This run uses the ASAP7 PDK with modified .lib files. The gates' delay, capacitance and power values were changed, so the results differ from those of the original ASAP7. The other PDK files (.lef, .gds, wire RC) are unchanged.

### config.mk
export PLATFORM = asap7
export DESIGN_NAME = fetch_queue
export DESIGN_NICKNAME = d
export VERILOG_FILES = /design/src/rtl/fetch_queue.sv
export SDC_FILE = /design/constraint.sdc
export NUM_CORES = 1
export LEC_CHECK = 0
export BC_NLDM_LIB_FILES = /design/modified/asap7sc7p5t_AO_RVT_FF_nldm_211120.lib /design/modified/asap7sc7p5t_INVBUF_RVT_FF_nldm_220122.lib /design/modified/asap7sc7p5t_OA_RVT_FF_nldm_211120.lib /design/modified/asap7sc7p5t_SIMPLE_RVT_FF_nldm_211120.lib /design/modified/asap7sc7p5t_SEQ_RVT_FF_nldm_220123.lib
export BUFFER_PORTS_ARGS = -buffer_cell BUFx2_ASAP7_75t_R
export CORE_ASPECT_RATIO = 0.7
export CORE_MARGIN = 3
export CORE_UTILIZATION = 55
export CORNER = BC
export CTS_CLUSTER_SIZE = 30
export DETAILED_ROUTE_END_ITERATION = 12
export MAX_ROUTING_LAYER = M5
export PLACE_DENSITY = 0.81
export SKIP_CTS_REPAIR_TIMING = 1
export SLEW_MARGIN = 25
export SYNTH_ARGS = -nofsm -noshare
export SYNTH_HDL_FRONTEND = slang
export SYNTH_SLANG_ARGS = --single-unit
### constraint.sdc
# times in ps, capacitances in fF
create_clock -name clk_i -period 230 [get_ports clk_i]
set_input_delay 46 -clock clk_i [delete_from_list [all_inputs] [get_ports clk_i]]
set_output_delay 46 -clock clk_i [all_outputs]
set_load 10 [all_outputs]
### src/rtl/fetch_queue.sv
// fetch_queue: DEPTH-entry {pc, inst} FIFO between fetch and decode.
// Presents a NOP bubble to decode while empty; flush empties it in one cycle.
module fetch_queue #(
    parameter int              XLEN     = 32,
    parameter int              DEPTH    = 4,
    parameter logic [XLEN-1:0] NOP_INST = 32'h0000_0013
) (
    input  logic                     clk_i,
    input  logic                     rst_i,
    input  logic                     flush_i,
    input  logic                     in_valid_i,
    output logic                     in_ready_o,
    input  logic [XLEN-1:0]          pc_i,
    input  logic [XLEN-1:0]          inst_i,
    output logic                     out_valid_o,
    input  logic                     out_ready_i,
    output logic [XLEN-1:0]          pc_o,
    output logic [XLEN-1:0]          inst_o,
    output logic [$clog2(DEPTH):0]   count_o
);
    localparam int AW = $clog2(DEPTH);
    localparam int CW = AW + 1;

    logic [XLEN-1:0] r_pc   [DEPTH];
    logic [XLEN-1:0] r_inst [DEPTH];
    logic [AW-1:0]   r_wr_ptr;
    logic [AW-1:0]   r_rd_ptr;
    logic [CW-1:0]   r_count;
    logic            w_push;
    logic            w_pop;

    assign in_ready_o  = r_count != CW'(DEPTH);
    assign out_valid_o = r_count != '0;
    assign w_push      = in_valid_i & in_ready_o;
    assign w_pop       = out_valid_o & out_ready_i;
    assign pc_o        = out_valid_o ? r_pc[r_rd_ptr] : '0;
    assign inst_o      = out_valid_o ? r_inst[r_rd_ptr] : NOP_INST;
    assign count_o     = r_count;

    // Pointers are DEPTH-sized (power of two), so increments wrap on their own.
    always_ff @(posedge clk_i or posedge rst_i) begin
        if (rst_i) begin
            r_wr_ptr <= '0;
            r_rd_ptr <= '0;
            r_count  <= '0;
        end else if (flush_i) begin
            r_wr_ptr <= '0;
            r_rd_ptr <= '0;
            r_count  <= '0;
        end else begin
            if (w_push) r_wr_ptr <= r_wr_ptr + 1'b1;
            if (w_pop) r_rd_ptr <= r_rd_ptr + 1'b1;
            r_count <= r_count + CW'(w_push) - CW'(w_pop);
        end
    end

    always_ff @(posedge clk_i) begin
        if (w_push && !flush_i) begin
            r_pc[r_wr_ptr]   <= pc_i;
            r_inst[r_wr_ptr] <= inst_i;
        end
    end
endmodule

### asap7_excerpts/config.mk
# Some lines of asap7/config.mk
# A value set with ?= is a default, which the design's own settings replace.
export DONT_USE_CELLS          = *x1p*_ASAP7* *xp*_ASAP7*
export DONT_USE_CELLS          += SDF* ICG*
export IO_PLACER_H             ?= M4
export IO_PLACER_V             ?= M5
export PLACE_DENSITY ?= 0.60
export MIN_ROUTING_LAYER       ?= M2
export MIN_CLK_ROUTING_LAYER   ?= M4
export MAX_ROUTING_LAYER       ?= M7
### asap7_excerpts/tech.lef
# Some lines of asap7/lef/asap7_tech_1x_201209.lef
LAYER M1
  TYPE ROUTING ;
  DIRECTION VERTICAL ;
  PITCH 0.036 ;
  WIDTH 0.018 ;
END M1
LAYER M2
  TYPE ROUTING ;
  DIRECTION HORIZONTAL ;
  WIDTH 0.018 ;
  PITCH 0.045 0.036 ;
END M2
LAYER M3
  TYPE ROUTING ;
  DIRECTION VERTICAL ;
  PITCH 0.036 ;
  WIDTH 0.018 ;
END M3
LAYER M4
  TYPE ROUTING ;
  DIRECTION HORIZONTAL ;
  PITCH 0.048 ;
  WIDTH 0.024 ;
END M4
LAYER M5
  TYPE ROUTING ;
  DIRECTION VERTICAL ;
  PITCH 0.048 ;
  WIDTH 0.024 ;
END M5
LAYER M6
  TYPE ROUTING ;
  DIRECTION HORIZONTAL ;
  PITCH 0.064 ;
  WIDTH 0.032 ;
END M6
LAYER M7
  TYPE ROUTING ;
  DIRECTION VERTICAL ;
  PITCH 0.064 ;
  WIDTH 0.032 ;
  TYPE ROUTING ;
  DIRECTION VERTICAL ;
END M7
# Some lines of asap7/lef/asap7sc7p5t_28_R_1x_220121a.lef
SITE asap7sc7p5t
  CLASS CORE ;
  SIZE 0.054 BY 0.270 ;
END asap7sc7p5t
### asap7_excerpts/setRC.tcl
# Some lines of asap7/setRC.tcl
# Resistance in kohm and capacitance in fF, per um of wire. Final timing uses extracted values instead.
set_layer_rc -layer M2 -resistance 4.62311E-02 -capacitance 1.84542E-01
set_layer_rc -layer M3 -resistance 3.63251E-02 -capacitance 1.53955E-01
set_layer_rc -layer M4 -resistance 2.03083E-02 -capacitance 1.89434E-01
set_layer_rc -layer M5 -resistance 1.93005E-02 -capacitance 1.71593E-01
set_layer_rc -layer M6 -resistance 1.18619E-02 -capacitance 1.76146E-01
set_layer_rc -layer M7 -resistance 1.25311E-02 -capacitance 1.47030E-01
set_wire_rc -signal -resistance 3.23151E-02 -capacitance 1.73323E-01
set_wire_rc -clock -resistance 5.13971E-02 -capacitance 1.44549E-01
### asap7_excerpts/modified/cells.lib
/* Modified .lib (not the original ASAP7 values) */
/* An excerpt, not the whole library; the values are the modified ones that the flow read. Cells:
   for some kinds of gate, the type with the most total area after synthesis of run 1. It also
   covers part of the worst setup path after synthesis of run 1. Some of that path's arcs have their
   delay table, with only the index points near the path's slews and loads. Where several tables fit
   an arc's edges, the slowest sets its delay; tables that set no delay on this path are left out.
   The other tables are samples, cut to their first index points. Units and nominal conditions, the
   same in each file, are given once. Other cells, attributes and tables are omitted. */
/* /design/modified/asap7sc7p5t_AO_RVT_FF_nldm_211120.lib (modified) */
library (asap7sc7p5t_AO_RVT_FF_nldm_211120) {
  delay_model : table_lookup;
  capacitive_load_unit (1,ff);
  leakage_power_unit : "1pW";
  time_unit : "1ps";
  voltage_unit : "1V";
  nom_voltage : 0.77;
  lu_table_template (delay_template_7x7_x1) {
    variable_1 : input_net_transition;
    variable_2 : total_output_net_capacitance;
  }
  cell (AO21x1_ASAP7_75t_R) {
    area : 0.08748;
    leakage_power () {
      value : 89.3965;
    }
    pin (Y) {
      direction : output;
      function : "(A1 * A2) + (B)";
      timing () {
        related_pin : "A1";
        timing_sense : positive_unate;
        timing_type : combinational;
        cell_rise (delay_template_7x7_x1) {
          index_1 ("5, 10");
          index_2 ("0.72, 1.44, 2.88");
          values ( \
            "9.59829, 11.369, 14.5405", \
            "10.2817, 12.0553, 15.2226" \
          );
        }
      }
    }
    pin (A1) {
      direction : input;
      capacitance : 0.570407;
    }
    pin (A2) {
      direction : input;
      capacitance : 0.583439;
    }
    pin (B) {
      direction : input;
      capacitance : 0.583706;
    }
  }
}
/* /design/modified/asap7sc7p5t_INVBUF_RVT_FF_nldm_220122.lib (modified) */
library (asap7sc7p5t_INVBUF_RVT_FF_nldm_211120) {
  lu_table_template (delay_template_7x7_x1) {
    variable_1 : input_net_transition;
    variable_2 : total_output_net_capacitance;
  }
  cell (BUFx2_ASAP7_75t_R) {
    area : 0.0729;
    leakage_power () {
      value : 67.8433;
    }
    pin (Y) {
      direction : output;
      function : "A";
      timing () {
        related_pin : "A";
        timing_sense : positive_unate;
        timing_type : combinational;
        cell_rise (delay_template_7x7_x1) {
          index_1 ("20, 40");
          index_2 ("5.76, 11.52, 23.04");
          values ( \
            "25.1379, 33.4385, 49.7683", \
            "29.201, 37.5808, 53.9177" \
          );
        }
      }
    }
    pin (A) {
      direction : input;
      capacitance : 0.55396;
    }
  }
  cell (INVx1_ASAP7_75t_R) {
    area : 0.04374;
    leakage_power () {
      value : 22.179;
    }
    pin (Y) {
      direction : output;
      function : "!A";
      timing () {
        related_pin : "A";
        timing_sense : negative_unate;
        timing_type : combinational;
        cell_rise (delay_template_7x7_x1) {
          index_1 ("5, 10, 20, 40");
          index_2 ("1.44, 2.88, 5.76, 11.52");
          values ( \
            "5.68443, 8.75088, 14.799, 26.8888", \
            "7.01793, 10.0706, 16.1502, 28.2156", \
            "9.24368, 12.8594, 18.9423, 30.9694", \
            "12.309, 17.1526, 24.4869, 36.7046" \
          );
        }
      }
    }
    pin (A) {
      direction : input;
      capacitance : 0.711065;
    }
  }
}
/* /design/modified/asap7sc7p5t_OA_RVT_FF_nldm_211120.lib (modified) */
library (asap7sc7p5t_OA_RVT_FF_nldm_211120) {
  lu_table_template (delay_template_7x7_x1) {
    variable_1 : input_net_transition;
    variable_2 : total_output_net_capacitance;
  }
  power_lut_template (power_template_7x7_x1) {
    variable_1 : input_transition_time;
    variable_2 : total_output_net_capacitance;
  }
  cell (OA211x2_ASAP7_75t_R) {
    area : 0.11664;
    leakage_power () {
      value : 104.376;
    }
    pin (Y) {
      direction : output;
      function : "(A1 * B * C) + (A2 * B * C)";
      internal_power () {
        related_pin : "C";
        when : "(!A1 * A2 * B)";
        rise_power (power_template_7x7_x1) {
          index_1 ("5, 10");
          index_2 ("1.44, 2.88");
          values ( \
            "0.360388, 0.369809", \
            "0.357046, 0.366148" \
          );
        }
      }
    }
    pin (A1) {
      direction : input;
      capacitance : 0.568224;
    }
    pin (A2) {
      direction : input;
      capacitance : 0.59894;
    }
    pin (B) {
      direction : input;
      capacitance : 0.458868;
    }
    pin (C) {
      direction : input;
      capacitance : 0.469624;
    }
  }
  cell (OA21x2_ASAP7_75t_R) {
    area : 0.10206;
    pin (Y) {
      direction : output;
      function : "(A1 * B) + (A2 * B)";
      timing () {
        related_pin : "B";
        timing_sense : positive_unate;
        timing_type : combinational;
        when : "(A1 * !A2)";
        cell_rise (delay_template_7x7_x1) {
          index_1 ("40, 80, 160");
          index_2 ("5.76, 11.52");
          values ( \
            "23.306, 29.8238", \
            "26.6437, 33.1767", \
            "31.2008, 37.769" \
          );
        }
      }
    }
    pin (A1) {
      direction : input;
      capacitance : 0.649275;
    }
    pin (A2) {
      direction : input;
      capacitance : 0.680915;
    }
    pin (B) {
      direction : input;
      capacitance : 0.668137;
    }
  }
}
/* /design/modified/asap7sc7p5t_SIMPLE_RVT_FF_nldm_211120.lib (modified) */
library (asap7sc7p5t_SIMPLE_RVT_FF_nldm_250407) {
  lu_table_template (delay_template_7x7) {
    variable_1 : input_net_transition;
    variable_2 : total_output_net_capacitance;
  }
  power_lut_template (power_template_7x7) {
    variable_1 : input_transition_time;
    variable_2 : total_output_net_capacitance;
  }
  cell (AND3x1_ASAP7_75t_R) {
    area : 0.08748;
    pin (Y) {
      direction : output;
      function : "(A * B * C)";
      timing () {
        related_pin : "C";
        timing_sense : positive_unate;
        timing_type : combinational;
        cell_fall (delay_template_7x7) {
          index_1 ("20, 40, 80");
          index_2 ("0.72, 1.44, 2.88");
          values ( \
            "14.3771, 16.1621, 19.3747", \
            "18.0082, 19.8578, 23.124", \
            "22.9753, 24.9399, 28.2806" \
          );
        }
      }
    }
    pin (A) {
      direction : input;
      capacitance : 0.542257;
    }
    pin (B) {
      direction : input;
      capacitance : 0.508331;
    }
    pin (C) {
      direction : input;
      capacitance : 0.535696;
    }
  }
  cell (AND4x1_ASAP7_75t_R) {
    area : 0.10206;
    cell_leakage_power : 83.3631;
    leakage_power () {
      value : 83.3631;
    }
    pin (Y) {
      direction : output;
      function : "(A * B * C * D)";
      internal_power () {
        related_pin : "D";
        rise_power (power_template_7x7) {
          index_1 ("5, 10");
          index_2 ("0.72, 1.44");
          values ( \
            "0.412144, 0.419951", \
            "0.401551, 0.409209" \
          );
        }
      }
    }
    pin (A) {
      direction : input;
      capacitance : 0.5458;
    }
    pin (B) {
      direction : input;
      capacitance : 0.509503;
    }
    pin (C) {
      direction : input;
      capacitance : 0.508052;
    }
    pin (D) {
      direction : input;
      capacitance : 0.522946;
    }
  }
  cell (FAx1_ASAP7_75t_R) {
    area : 0.20412;
    cell_leakage_power : 100.347;
    leakage_power () {
      value : 100.347;
    }
    pin (CON) {
      direction : output;
      function : "(!A * !B) + (!A * !CI) + (!B * !CI)";
      timing () {
        related_pin : "A";
        timing_sense : negative_unate;
        timing_type : combinational;
        cell_rise (delay_template_7x7) {
          index_1 ("5, 10");
          index_2 ("0.72, 1.44, 2.88");
          values ( \
            "14.6079, 18.539, 26.3148", \
            "16.0164, 19.9607, 27.7596" \
          );
        }
      }
    }
    pin (SN) {
      direction : output;
      function : "(A * B * !CI) + (A * !B * CI) + (!A * B * CI) + (!A * !B * !CI)";
    }
    pin (A) {
      direction : input;
      capacitance : 2.16588;
    }
    pin (B) {
      direction : input;
      capacitance : 2.3765;
    }
    pin (CI) {
      direction : input;
      capacitance : 1.75037;
    }
  }
  cell (NAND2x1_ASAP7_75t_R) {
    area : 0.08748;
    cell_leakage_power : 75.2135;
    leakage_power () {
      value : 75.2135;
    }
    pin (Y) {
      direction : output;
      function : "(!A) + (!B)";
      timing () {
        related_pin : "A";
        timing_sense : negative_unate;
        timing_type : combinational;
        cell_rise (delay_template_7x7) {
          index_1 ("5, 10, 20");
          index_2 ("0.72, 1.44");
          values ( \
            "7.057, 8.87905", \
            "8.54852, 10.3815", \
            "11.1878, 13.3687" \
          );
        }
      }
    }
    pin (A) {
      direction : input;
      capacitance : 0.992662;
    }
    pin (B) {
      direction : input;
      capacitance : 0.994106;
    }
  }
  cell (NOR3x1_ASAP7_75t_R) {
    area : 0.16038;
    cell_leakage_power : 38.3045;
    leakage_power () {
      value : 38.3045;
    }
    pin (Y) {
      direction : output;
      function : "(!A * !B * !C)";
      timing () {
        related_pin : "A";
        timing_sense : negative_unate;
        timing_type : combinational;
        cell_rise (delay_template_7x7) {
          index_1 ("5, 10, 20");
          index_2 ("0.72, 1.44");
          values ( \
            "5.56673, 7.27947", \
            "6.69733, 8.43301", \
            "8.12573, 10.4105" \
          );
        }
      }
    }
    pin (A) {
      direction : input;
      capacitance : 1.30606;
    }
    pin (B) {
      direction : input;
      capacitance : 1.27081;
    }
    pin (C) {
      direction : input;
      capacitance : 1.23505;
    }
  }
  cell (OR3x1_ASAP7_75t_R) {
    area : 0.08748;
    cell_leakage_power : 68.4383;
    leakage_power () {
      value : 68.4383;
    }
    pin (Y) {
      direction : output;
      function : "(A) + (B) + (C)";
      timing () {
        related_pin : "A";
        timing_sense : positive_unate;
        timing_type : combinational;
        cell_rise (delay_template_7x7) {
          index_1 ("5, 10");
          index_2 ("0.72, 1.44, 2.88");
          values ( \
            "9.08683, 10.9802, 14.5289", \
            "10.3669, 12.2626, 15.8182" \
          );
        }
      }
    }
    pin (A) {
      direction : input;
      capacitance : 0.647158;
    }
    pin (B) {
      direction : input;
      capacitance : 0.607055;
    }
    pin (C) {
      direction : input;
      capacitance : 0.639805;
    }
  }
  cell (TIEHIx1_ASAP7_75t_R) {
    area : 0.04374;
    cell_leakage_power : 0.700525;
    leakage_power () {
      value : 0.700525;
    }
    pin (H) {
      direction : output;
      function : "1";
    }
  }
  cell (XNOR2x2_ASAP7_75t_R) {
    area : 0.16038;
    cell_leakage_power : 106.512;
    leakage_power () {
      value : 106.512;
    }
    pin (Y) {
      direction : output;
      function : "(A * B) + (!A * !B)";
      timing () {
        related_pin : "A";
        timing_sense : non_unate;
        timing_type : combinational;
        cell_rise (delay_template_7x7) {
          index_1 ("5, 10, 20");
          index_2 ("1.44, 2.88, 5.76");
          values ( \
            "18.0397, 20.0123, 23.5539", \
            "19.0449, 21.0222, 24.5603", \
            "20.8042, 22.779, 26.3262" \
          );
        }
      }
    }
    pin (A) {
      direction : input;
      capacitance : 0.822502;
    }
    pin (B) {
      direction : input;
      capacitance : 0.770898;
    }
  }
}
/* /design/modified/asap7sc7p5t_SEQ_RVT_FF_nldm_220123.lib (modified) */
library (asap7sc7p5t_SEQ_RVT_FF_nldm_220123) {
  lu_table_template (delay_template_7x7) {
    variable_1 : input_net_transition;
    variable_2 : total_output_net_capacitance;
  }
  power_lut_template (passive_power_template_7x1) {
    variable_1 : input_transition_time;
  }
  cell (DFFASRHQNx1_ASAP7_75t_R) {
    area : 0.37908;
    pin (QN) {
      direction : output;
      function : "IQN";
      timing () {
        related_pin : "CLK";
        timing_sense : non_unate;
        timing_type : rising_edge;
        cell_fall (delay_template_7x7) {
          index_1 ("5, 10, 20");
          index_2 ("2.88, 5.76");
          values ( \
            "40.2107, 48.4953", \
            "41.5333, 49.8154", \
            "43.9452, 52.2278" \
          );
        }
      }
    }
    pin (CLK) {
      direction : input;
      capacitance : 0.367301;
    }
    pin (D) {
      direction : input;
      capacitance : 0.455103;
    }
    pin (RESETN) {
      direction : input;
      capacitance : 0.586124;
    }
    pin (SETN) {
      direction : input;
      capacitance : 0.850056;
    }
    ff (IQN,IQNN) {
      clear : "!SETN";
      clocked_on : "CLK";
      next_state : "!D";
      preset : "!RESETN";
    }
  }
  cell (DFFHQNx1_ASAP7_75t_R) {
    area : 0.2916;
    leakage_power () {
      value : 114.53;
    }
    pin (QN) {
      direction : output;
      function : "IQN";
    }
    pin (CLK) {
      direction : input;
      capacitance : 0.381067;
      internal_power () {
        when : "(!D * !QN)";
        fall_power (passive_power_template_7x1) {
          index_1 ("5, 10, 20");
          values ( \
            "1.1314, 1.12227, 1.11414" \
          );
        }
      }
    }
    pin (D) {
      direction : input;
      capacitance : 0.453585;
    }
    ff (IQN,IQNN) {
      clocked_on : "CLK";
      next_state : "!D";
    }
  }
}
The following results are with the modified .lib, not the original.
# ---- Word level (Yosys, flattened, before mapping)
# Memories as Yosys holds them, arrays and structs flattened.
# Index checks and enable logic that the tools add are counted.
dict set report word_totals {
  memories 2
  register_bits 7
  ram_bits 256
}
dict set report classes {
  mux 9
  n_addsub 4
  reduce_logical 5
  n_bitwise 2
  n_eq_ne 1
}
# name depth width read_ports rd_ports_with_merged_regs write_ports line
set memory_table {}
lappend memory_table {r_inst 4 32 1 0 1 25} ;# logic [XLEN-1:0] r_inst [DEPTH];
lappend memory_table {r_pc 4 32 1 0 1 24} ;# logic [XLEN-1:0] r_pc [DEPTH];
# op n
set ops {}
lappend ops {{$mux 32} 2}
lappend ops {{$mux 2} 4}
lappend ops {{$add 2x1->2 const B} 2}
lappend ops {{$reduce_bool 2->1} 2}
lappend ops {{$add 3x1->3} 1}
lappend ops {{$mux 3} 1}
lappend ops {{$ne 3x3->1 const B} 1}
lappend ops {{$reduce_bool 3->1} 1}
lappend ops {{$sub 3x1->3} 1}
lappend ops {{$and 1x1->1} 2}
lappend ops {{$mux 1} 2}
lappend ops {{$logic_and 1x1->1} 1}
lappend ops {{$logic_not 1->1} 1}

# ---- Depth between registers and ports, before layout
# Gate-level depths: netlist of run 1.
dict set report logic_depth {
  ltp_word 5
  mapped_depth 7
  mapped_depth_nobuf 6
}

# ---- Least setup slack after synthesis of run 1
# Ideal clock, no wire load.
dict set report synth_timing {
  kind {reg2out}
  start {register r_count[1], in the netlist count_o[1]}
  end {output port inst_o[22]}
  path_buffers 2
  arrival_time_ps 164.9
  setup_slack_ps 19.1
  path_stages_with_launch 6
  required_ps 184.0
  path_cell_list {DFFASRHQNx1 -> AND3x1 -> BUFx2 -> INVx1 -> BUFx2 -> OA21x2}
}
dict set report synth_between {
  elab_chain_len 2
}
# item line
set synth_lines {}
lappend synth_lines {{start, declared} 28} ;# logic [CW-1:0] r_count;
lappend synth_lines {{start signal, assigned} 53} ;# r_count <= r_count + CW'(w_push) - CW'(w_pop);
lappend synth_lines {{$reduce_bool 3->1} 33} ;# assign out_valid_o = r_count != '0;
lappend synth_lines {{named net out_valid_o} 15} ;# output logic out_valid_o,
lappend synth_lines {{$mux 32} 37} ;# assign inst_o = out_valid_o ? r_inst[r_rd_ptr] : NOP_INST;
lappend synth_lines {{end, declared} 18} ;# output logic [XLEN-1:0] inst_o,
# The timed path passes the listed nets, and every way through them passes these cells.

# ---- Worst setup path after layout of run 1
dict set report layout_timing {
  start {register r_rd_ptr[0]}
  end {output port inst_o[16]}
}
dict set report layout_between {
  elab_chain_len 2
}
# item line
set layout_lines {}
lappend layout_lines {{start, declared} 27} ;# logic [AW-1:0] r_rd_ptr;
lappend layout_lines {{start signal, assigned} 52} ;# if (w_pop) r_rd_ptr <= r_rd_ptr + 1'b1;
lappend layout_lines {{$mem_v2 4x32} n/a}
lappend layout_lines {{$mux 32} 37}
# No other way between the ends.

# ---- Use of the excerpt's cells after synthesis of run 1
# lib_cell n total_area_um2
set synth_cells_by_type {}
lappend synth_cells_by_type {DFFHQNx1 256 74.650}
lappend synth_cells_by_type {AND4x1 192 19.596}
lappend synth_cells_by_type {OA211x2 132 15.396}
lappend synth_cells_by_type {AO21x1 149 13.035}
lappend synth_cells_by_type {INVx1 268 11.722}
lappend synth_cells_by_type {NAND2x1 132 11.547}
lappend synth_cells_by_type {BUFx2 105 7.654}
lappend synth_cells_by_type {OA21x2 62 6.328}
lappend synth_cells_by_type {AND3x1 68 5.949}
lappend synth_cells_by_type {DFFASRHQNx1 7 2.654}
lappend synth_cells_by_type {XNOR2x2 3 0.481}
lappend synth_cells_by_type {OR3x1 4 0.350}
lappend synth_cells_by_type {FAx1 1 0.204}
lappend synth_cells_by_type {NOR3x1 1 0.160}
lappend synth_cells_by_type {TIEHIx1 1 0.044}
lappend synth_cells_by_type {{other types (11)} 169 18.881}
lappend synth_cells_by_type {{all cells} 1550 188.651}

# ---- Slew, load and delay along the worst setup path after synthesis of run 1
# Ideal clock, no wire load.
dict set report synth_path_start {
  kind {reg2out}
  launch_clock_arrival_ps 0.0
}
# lib_cell pins edge_in_out input_transition_ps fanout load_cap_fF arc_delay_ps out_arrival_ps
set synth_path_arcs {}
lappend synth_path_arcs {DFFASRHQNx1 CLK->QN rise->fall 0.0 5 4.56 43.7 43.7}
lappend synth_path_arcs {AND3x1 C->Y fall->fall 29.9 1 0.55 15.8 59.5}
lappend synth_path_arcs {BUFx2 A->Y fall->fall 5.4 6 4.23 18.8 78.3}
lappend synth_path_arcs {INVx1 A->Y fall->rise 14.6 9 5.20 16.2 94.5}
lappend synth_path_arcs {BUFx2 A->Y rise->rise 26.6 10 16.01 41.2 135.7}
lappend synth_path_arcs {OA21x2 B->Y rise->rise 53.9 1 10.00 29.3 164.9}
dict set report synth_path_end {
  arrival_time_ps 164.9
  required_ps 184.0
  setup_slack_ps 19.1
}

The following results are with the modified .lib, not the original.
==> metrics.txt, run 1 <==
# TYPE chip_impl_metric gauge
chip_impl_info{name="outcome",value="finished, violations left"} 1
chip_impl_info{name="violations",value="setup timing"} 1
chip_impl_metric{name="final-max-slew-violation-count",unit=""} 0
chip_impl_info{name="endpoint_kind",value="output pin"} 1
chip_impl_metric{name="power.share.clock",unit=""} 0.119
chip_impl_metric{name="final_cells",unit=""} 1776
chip_impl_metric{name="mappedNetlistArea",unit="um2"} 189
chip_impl_metric{name="top_ports",unit=""} 138
chip_impl_metric{name="globalplace.congestion",unit=""} 0.596
chip_impl_metric{name="postSynthRegisterBits",unit=""} 263
chip_impl_info{name="synth.most_common_cell",value="INVx1"} 1
chip_impl_metric{name="std_cell_rows",unit=""} 56
chip_impl_metric{name="total_leakage_power",unit="nW"} 130
chip_impl_info{name="rsz0062_at_grt",value="yes"} 1
chip_impl_metric{name="final_net_count",unit=""} 1726
chip_impl_metric{name="pre_cts_ws",unit="ps"} 11.8
chip_impl_metric{name="grt_pass1_wl",unit="um"} 6830
chip_impl_metric{name="max-slew-margin-rel",unit=""} 0.556
chip_impl_metric{name="flow.area_growth_from_synthesis",unit="%"} 13.0
chip_impl_metric{name="final_layout_fill_cell_count",unit=""} 1637
chip_impl_metric{name="drt-total-wl",unit="um"} 4780
chip_impl_metric{name="detail_route.wl_per_cell",unit="um"} 2.69
chip_impl_metric{name="drv_cap",unit=""} 0
chip_impl_metric{name="io_buffers",unit=""} 137
chip_impl_metric{name="insertion_delay_of_the_later_clocked_pin_in_the_worst_skew_pair",unit="ps"} 65
chip_impl_metric{name="grt_usage",unit=""} 0.112
chip_impl_info{name="synth_common_cells",value="268 x INVx1, 256 x DFFHQNx1, 192 x AND4x1, 149 x AO21x1"} 1
chip_impl_metric{name="die-area",unit="um2"} 605
chip_impl_info{name="clock_tree.root_cell",value="BUFx8"} 1
chip_impl_metric{name="final_worst_slack",unit="ps"} -50.8
chip_impl_metric{name="placed_area",unit="um2"} 195
chip_impl_metric{name="netlist.area_leader.share",unit=""} 0.396
chip_impl_info{name="synthTopCellsByArea",value="DFFHQNx1 40%, AND4x1 10%, OA211x2 8.2%"} 1
chip_impl_metric{name="start_util",unit=""} 0.565
chip_impl_metric{name="finalCriticalPeriod",unit="ps"} 281
chip_impl_metric{name="num_antenna_cells",unit=""} 0
chip_impl_metric{name="final_antenna_net_count",unit=""} 0
chip_impl_metric{name="grt_overflow_total",unit=""} 0
chip_impl_metric{name="seq_area_frac_synth",unit=""} 0.410
chip_impl_metric{name="first_iter_violations",unit=""} 388
chip_impl_info{name="cts_tree",value="done"} 1
chip_impl_metric{name="timing_hold_violations_final",unit=""} 0
chip_impl_metric{name="number_of_different_library_cells_in_the_post_synthesis_netlist",unit=""} 26
chip_impl_metric{name="tritoncts.num_buffers",unit=""} 14
chip_impl_metric{name="dr_total_vias",unit=""} 14523
chip_impl_metric{name="worst-path-max-fanout",unit=""} 18
chip_impl_metric{name="clk_transition_reported_paths",unit="ps"} 15
chip_impl_metric{name="finClkSkew",unit="ps"} 4.09
chip_impl_metric{name="cellPowerDensity",unit="nW/um2"} 62000
chip_impl_metric{name="grt_start_max_net_pins",unit=""} 99
chip_impl_metric{name="intPower",unit="mW"} 9.58
chip_impl_metric{name="worstMarginPinSlew",unit="ps"} 142
chip_impl_metric{name="fp.coreArea",unit="um2"} 334
chip_impl_metric{name="synthesized_netlist_cell_count",unit=""} 1550
chip_impl_metric{name="total_switching_power",unit="mW"} 3.63
chip_impl_metric{name="area_of_all_placed_cells_without_fillers",unit="um2"} 213
chip_impl_metric{name="cp.arrival",unit="ps"} 235
chip_impl_metric{name="clockBufferDepth",unit=""} 3
chip_impl_metric{name="ys.warnings.count",unit=""} 1
chip_impl_info{name="crit_path_start_kind",value="flop"} 1
chip_impl_metric{name="min_path_cells",unit=""} 3
chip_impl_metric{name="die_height",unit="um"} 21.5
chip_impl_metric{name="peakVddDrop",unit="uV"} 26700
chip_impl_metric{name="timing.final.crit_share",unit=""} 1.22
chip_impl_metric{name="cts_num_sinks",unit=""} 263
chip_impl_metric{name="seq_power_share",unit=""} 0.401
chip_impl_metric{name="grt_pass1_vias",unit=""} 12227
chip_impl_metric{name="detail_route.drc_violations",unit=""} 0
chip_impl_metric{name="fin_tns_setup",unit="ps"} -2823
chip_impl_metric{name="fp.dieW",unit="um"} 28.1
chip_impl_metric{name="postSynth.asyncResetShare",unit=""} 0.0266
chip_impl_metric{name="final_layout_size_suffix_gt1_frac",unit=""} 0.361
chip_impl_metric{name="r2r_cells",unit=""} 6
chip_impl_metric{name="post_dp_hpwl",unit="um"} 2800
chip_impl_info{name="crit_type",value="flop to output pin"} 1
chip_impl_info{name="synthFlopType",value="DFFHQNx1"} 1
chip_impl_metric{name="sw_frac_of_total",unit=""} 0.275
chip_impl_info{name="yosys.area.top_type",value="DFFHQNx1"} 1
chip_impl_metric{name="worst_path_required",unit="ps"} 184
chip_impl_metric{name="placed_cell_count",unit=""} 1699
chip_impl_info{name="min-delay-path-class",value="input port to flop"} 1
chip_impl_metric{name="first_pass_iters",unit=""} 4
chip_impl_metric{name="cts_max_level",unit=""} 1
chip_impl_metric{name="fin_util",unit=""} 0.638
chip_impl_metric{name="synth_area_per_cell",unit="um2"} 0.122
chip_impl_metric{name="comb_pwr_share",unit=""} 0.480
chip_impl_metric{name="count_of_final_setup_violators",unit=""} 64
chip_impl_metric{name="max_freq",unit="GHz"} 3.56
chip_impl_metric{name="avgViaCountPerCell",unit=""} 8.18
final timing paths:
| path | slack, ps | startpoint | endpoint |
|---|---|---|---|
| setup / recovery | -51 | r_rd_ptr[0] | inst_o[16] |
| hold / removal | 1 | pc_i[11] | r_pc[1][11] |
| setup reg to reg | 24 | count_o[0] | r_inst[0][27] |
| hold reg to reg | 36 | r_inst[3][11] | r_inst[3][11] |
| max in group asynchronous | 203 | rst_i | r_wr_ptr[1] |
| min in group asynchronous | 13 | rst_i | r_rd_ptr[0] |
sequential cells by signal (all words and copies together) (netlist names):
register  cells
r_rd_ptr      2
r_inst      128
count_o       3
r_wr_ptr      2
r_pc        128
logic make-up (layout without fill, tap and decap cells):
logic type / after synthesis / in the layout / share of synthesized area
buffers and inverters: 422 / 530 / 0.134
other: 1 / 7 / 0.000232
adders and majority gates: 1 / 1 / 0.00108
DFF: 263 / 263 / 0.410
and+or+nand+nor: 406 / 406 / 0.207
xor gates and xnor gates: 4 / 4 / 0.00340
AOI/OAI and AO/OA: 453 / 453 / 0.245
power by group through the flow:
stage | clock network, mW | logic [mW] | registers, mW
after detailed placement | 0 | 5.16 | 5.37
after CTS | 1.57 | 5.18 | 5.28
final | 1.57 | 6.34 | 5.30
after global placement | 0 | 5.13 | 5.37
after floorplan | 0 | 4.34 | 5.33
after global routing | 1.61 | 6.52 | 5.33
layer usage:
metal	vias up	part of all wire	wire [um]	GRT usage
M3	1146	0.45	2130	0.158
M6	0	0	0	-
M2	7776	0.37	1780	0.211
M1	5482	-	-	-
M4	119	0.15	718	0.0323
M7	-	0	0	-
M5	0	0.032	151	0.0177
final cells by class:
cell class,instances,area (um2),area share
Multi-Input combinational cell,864,87.3,0.410
Clock buffer,19,4.71,0.0221
Tie cell,7,0.306,0.00144
Sequential cell,263,77.3,0.363
Timing Repair Buffer,237,27.8,0.130
Inverter,269,11.8,0.0554
Tap cell,112,3.27,0.0153
Clock inverter,5,0.583,0.00274
through the flow:
step                power [mW]  hold slack (ps)
floorplan                 9.68             34.7
global route              13.5            -2.14
finish                    13.2             1.18
CTS                       12.0            -15.0
global placement          10.5             35.3
detailed placement        10.5             35.3
placed cells by master, fill, tap and decap left out:
cell type    netlist  routed
INVx1            268     267
DFFHQNx1         256     256
AND4x1           192     192
AO21x1           149     149
OA211x2          132     132
NAND2x1          132     110
AO21x2           108     108
BUFx2            105     103
AND3x1            68      68
OA21x2            62      62
BUFx6f            19      59
BUFx3             26      34
NAND2x2            1      23
BUFx4f             0      21
BUFx12f            3      19
BUFx16f            0      15
DFFASRHQNx1        7       7
TIEHIx1            1       7
INVx2              1       5
AND2x2             4       4
OR3x1              4       4
XNOR2x2            3       3
NAND3x2            3       3
BUFx8              0       3
AOI211x1           2       2
NOR3x1             1       1
OR2x2              1       1
XOR2x2             1       1
FAx1               1       1
CKINVDCx10         0       1
INVx3              0       1
BUFx10             0       1
BUFx24             0       1
critical path, cell delays in order (launching register included):
cell and delay (ps):
DFFASRHQNx1 39, BUFx3 18, BUFx6f 20, BUFx12f 20
NAND2x1 7, OA211x2 21, OA21x2 14, BUFx3 21
No activity file was read; power rests on OpenSTA's default activity.
==> inputs of run 2 (changes only) <==
Settings changed: CORE_ASPECT_RATIO 0.7 to 1.25, CTS_BUF_LIST set to BUFx2_ASAP7_75t_R BUFx4_ASAP7_75t_R BUFx8_ASAP7_75t_R.
The following results are with the modified .lib, not the original.
==> run 2 against run 1 <==
Compared with the run above: the flow still finishes with violations (setup timing); sequential share of layout area fell by 1.4 points; sequential power barely moved; fmax fell by 4.8%; clock skew rose by 1.8 ps; global-route usage fell by 0.17 points; combinational power barely moved; first-iteration DRC count rose by 3.9%; register-to-register slack got worse by 5 ps; worst hold slack improved by 1.7 ps.
==> metrics.txt, run 2 (synthesized netlist as in run 1, its figures left out) <==
# TYPE chip_impl_metric gauge
chip_impl_metric{name="placed_cell_count",unit=""} 1741
chip_impl_metric{name="cts_num_sinks",unit=""} 263
chip_impl_metric{name="worstMarginPinSlew",unit="ps"} 103
chip_impl_metric{name="r2r_cells",unit=""} 7
chip_impl_metric{name="final-max-slew-violation-count",unit=""} 0
chip_impl_metric{name="fp.dieW",unit="um"} 22.6
chip_impl_metric{name="timing.reg2reg.setup_slack",unit="ps"} 18
chip_impl_metric{name="sw_frac_of_total",unit=""} 0.271
chip_impl_metric{name="worst-path-max-fanout",unit=""} 21
chip_impl_metric{name="min_path_cells",unit=""} 4
chip_impl_info{name="cts_tree",value="done"} 1
chip_impl_metric{name="cellPowerDensity",unit="nW/um2"} 59300
chip_impl_metric{name="crit_buf_inv",unit=""} 4
chip_impl_info{name="worst_r2r_startpoint",value="count_o[0]"} 1
chip_impl_metric{name="power.share.clock",unit=""} 0.118
chip_impl_metric{name="p_total",unit="mW"} 13.2
chip_impl_metric{name="fp.coreArea",unit="um2"} 335
chip_impl_metric{name="finalCriticalPeriod",unit="ps"} 295
chip_impl_info{name="outcome",value="finished, violations left"} 1
chip_impl_metric{name="max-slew-margin-rel",unit=""} 0.679
chip_impl_metric{name="tritoncts.num_buffers",unit=""} 26
chip_impl_metric{name="detail_route.wl_per_cell",unit="um"} 2.46
chip_impl_metric{name="clockBufferDepth",unit=""} 3
chip_impl_info{name="violations",value="setup timing"} 1
chip_impl_info{name="hold_crit_start",value="inst_i[27]"} 1
chip_impl_info{name="family_with_the_most_delay_on_the_worst_path",value="buffers and inverters"} 1
chip_impl_metric{name="top_ports",unit=""} 138
chip_impl_metric{name="pre_cts_ws",unit="ps"} 15.5
chip_impl_info{name="cp_slowest_cell",value="DFFASRHQNx1"} 1
chip_impl_metric{name="count_of_final_setup_violators",unit=""} 66
chip_impl_metric{name="finClkSkew",unit="ps"} 5.89
chip_impl_metric{name="drv_cap",unit=""} 0
chip_impl_metric{name="hold_ws",unit="ps"} 2.91
chip_impl_metric{name="max_freq",unit="GHz"} 3.39
chip_impl_metric{name="drt-total-wl",unit="um"} 4820
chip_impl_info{name="worstPathCellList",value="BUFx6f -> BUFx12f -> BUFx12f -> NAND2x1 -> OA211x2 -> OA21x2 -> BUFx6f"} 1
chip_impl_metric{name="insertion_delay_of_the_later_clocked_pin_in_the_worst_skew_pair",unit="ps"} 80
chip_impl_metric{name="avgViaCountPerCell",unit=""} 7.62
chip_impl_metric{name="io_buffers",unit=""} 137
chip_impl_metric{name="final_net_count",unit=""} 1865
chip_impl_metric{name="clk_transition_reported_paths",unit="ps"} 13
chip_impl_info{name="clock_tree.root_cell",value="BUFx4"} 1
chip_impl_metric{name="fin_util",unit=""} 0.663
chip_impl_metric{name="globalplace.congestion",unit=""} 0.591
chip_impl_metric{name="slowest_delay",unit="ps"} 41
chip_impl_metric{name="comb_pwr_share",unit=""} 0.481
chip_impl_metric{name="grt_pass1_vias",unit=""} 12717
chip_impl_metric{name="total_switching_power",unit="mW"} 3.57
chip_impl_metric{name="grt_usage",unit=""} 0.110
chip_impl_info{name="crit_type",value="flop to output pin"} 1
chip_impl_metric{name="placed_area",unit="um2"} 196
chip_impl_metric{name="detail_route.drc_violations",unit=""} 0
chip_impl_metric{name="num_antenna_cells",unit=""} 0
chip_impl_metric{name="grt_start_max_net_pins",unit=""} 81
chip_impl_metric{name="flow.area_growth_from_synthesis",unit="%"} 17.6
chip_impl_metric{name="std_cell_rows",unit=""} 75
chip_impl_info{name="rsz0062_at_grt",value="yes"} 1
chip_impl_metric{name="die-area",unit="um2"} 603
chip_impl_metric{name="worst_path_required",unit="ps"} 184
chip_impl_metric{name="total_leakage_power",unit="nW"} 131
chip_impl_metric{name="cp.arrival",unit="ps"} 249
chip_impl_info{name="crit_path_start_kind",value="flop"} 1
chip_impl_metric{name="grt_pass1_wl",unit="um"} 6720
chip_impl_info{name="hold_end",value="r_inst[1][27]"} 1
chip_impl_metric{name="final_antenna_net_count",unit=""} 0
chip_impl_info{name="endpoint_kind",value="output pin"} 1
chip_impl_metric{name="final_layout_size_suffix_gt1_frac",unit=""} 0.397
chip_impl_info{name="reg2reg_to",value="r_pc[0][28]"} 1
chip_impl_metric{name="fin_tns_setup",unit="ps"} -3534
chip_impl_metric{name="area_of_all_placed_cells_without_fillers",unit="um2"} 222
chip_impl_info{name="final_cell_mix",value="276 x INVx1, 256 x DFFHQNx1, 226 x BUFx2"} 1
chip_impl_metric{name="peakVddDrop",unit="uV"} 31300
chip_impl_metric{name="post_dp_hpwl",unit="um"} 2780
chip_impl_metric{name="final_cells",unit=""} 1963
chip_impl_info{name="mostFrequentLayoutCell",value="INVx1"} 1
chip_impl_metric{name="cts_max_level",unit=""} 1
chip_impl_metric{name="first_pass_iters",unit=""} 4
chip_impl_metric{name="timing_hold_violations_final",unit=""} 0
chip_impl_info{name="min-delay-path-class",value="input port to flop"} 1
chip_impl_metric{name="intPower",unit="mW"} 9.60
chip_impl_metric{name="start_util",unit=""} 0.564
chip_impl_metric{name="grt_overflow_total",unit=""} 0
chip_impl_metric{name="final_worst_slack",unit="ps"} -65.0
chip_impl_metric{name="seq_power_share",unit=""} 0.400
chip_impl_metric{name="first_iter_violations",unit=""} 403
chip_impl_metric{name="die_height",unit="um"} 26.7
chip_impl_metric{name="timing.final.crit_share",unit=""} 1.28
chip_impl_metric{name="dr_total_vias",unit=""} 14959
==> run 2: cell count changes in the layout (fill, tap and decap cells not counted), moves of 11 or more <==
cell / change
BUFx16f: -13
BUFx2: +123
BUFx6f: +11
BUFx8: +22
NAND2x1: +21
NAND2x2: -21
==> run 2: tightest hold or removal path: cells and delay by family <==
kind,cells,cell delay [ps]
simple gates,1,10
buf+inv,2,27
compound gates,1,9
==> run 2: metal layers <==
| layer | vias up | GRT usage | routed length (um) |
|---|---|---|---|
| M1 | 5768 | - | - |
| M5 | 0 | 0.0196 | 146 |
| M6 | 0 | - | 0 |
| M2 | 7945 | 0.179 | 1710 |
| M3 | 1092 | 0.178 | 2390 |
| M7 | - | - | 0 |
| M4 | 154 | 0.0324 | 585 |
==> run 2: power groups by stage <==
stage	registers (mW)	logic [mW]	clock network (mW)
finish	5.27	6.34	1.56
CTS	5.28	5.19	1.56
global placement	5.36	5.14	0
floorplan	5.33	4.34	0
global route	5.31	6.53	1.61
detailed placement	5.37	5.17	0
==> run 2: area by class of cell <==
class | count | area, um2
inverters | 269 | 11.8
clock buffers | 35 | 5.19
repair buffers | 364 | 36.3
flip-flops and latches | 263 | 77.3
fillers | 1703 | 113
tie cells | 7 | 0.306
clock inverters | 11 | 0.525
well taps | 150 | 4.37
multi-input cells | 864 | 86.1
==> run 2: how the worst max path moves through the flow <==
stage                start          to  slack [ps]  cells after the start
6_report       r_rd_ptr[0]    pc_o[26]         -65                      7
3_5_place_dp   r_rd_ptr[0]  inst_o[29]          16                      5
2_1_floorplan   count_o[1]  inst_o[22]          19                      5
4_1_cts        r_rd_ptr[0]  inst_o[29]         -72                      5
5_1_grt        r_rd_ptr[0]    pc_o[26]         -73                      7
3_3_place_gp   r_rd_ptr[0]  inst_o[26]          16                      5
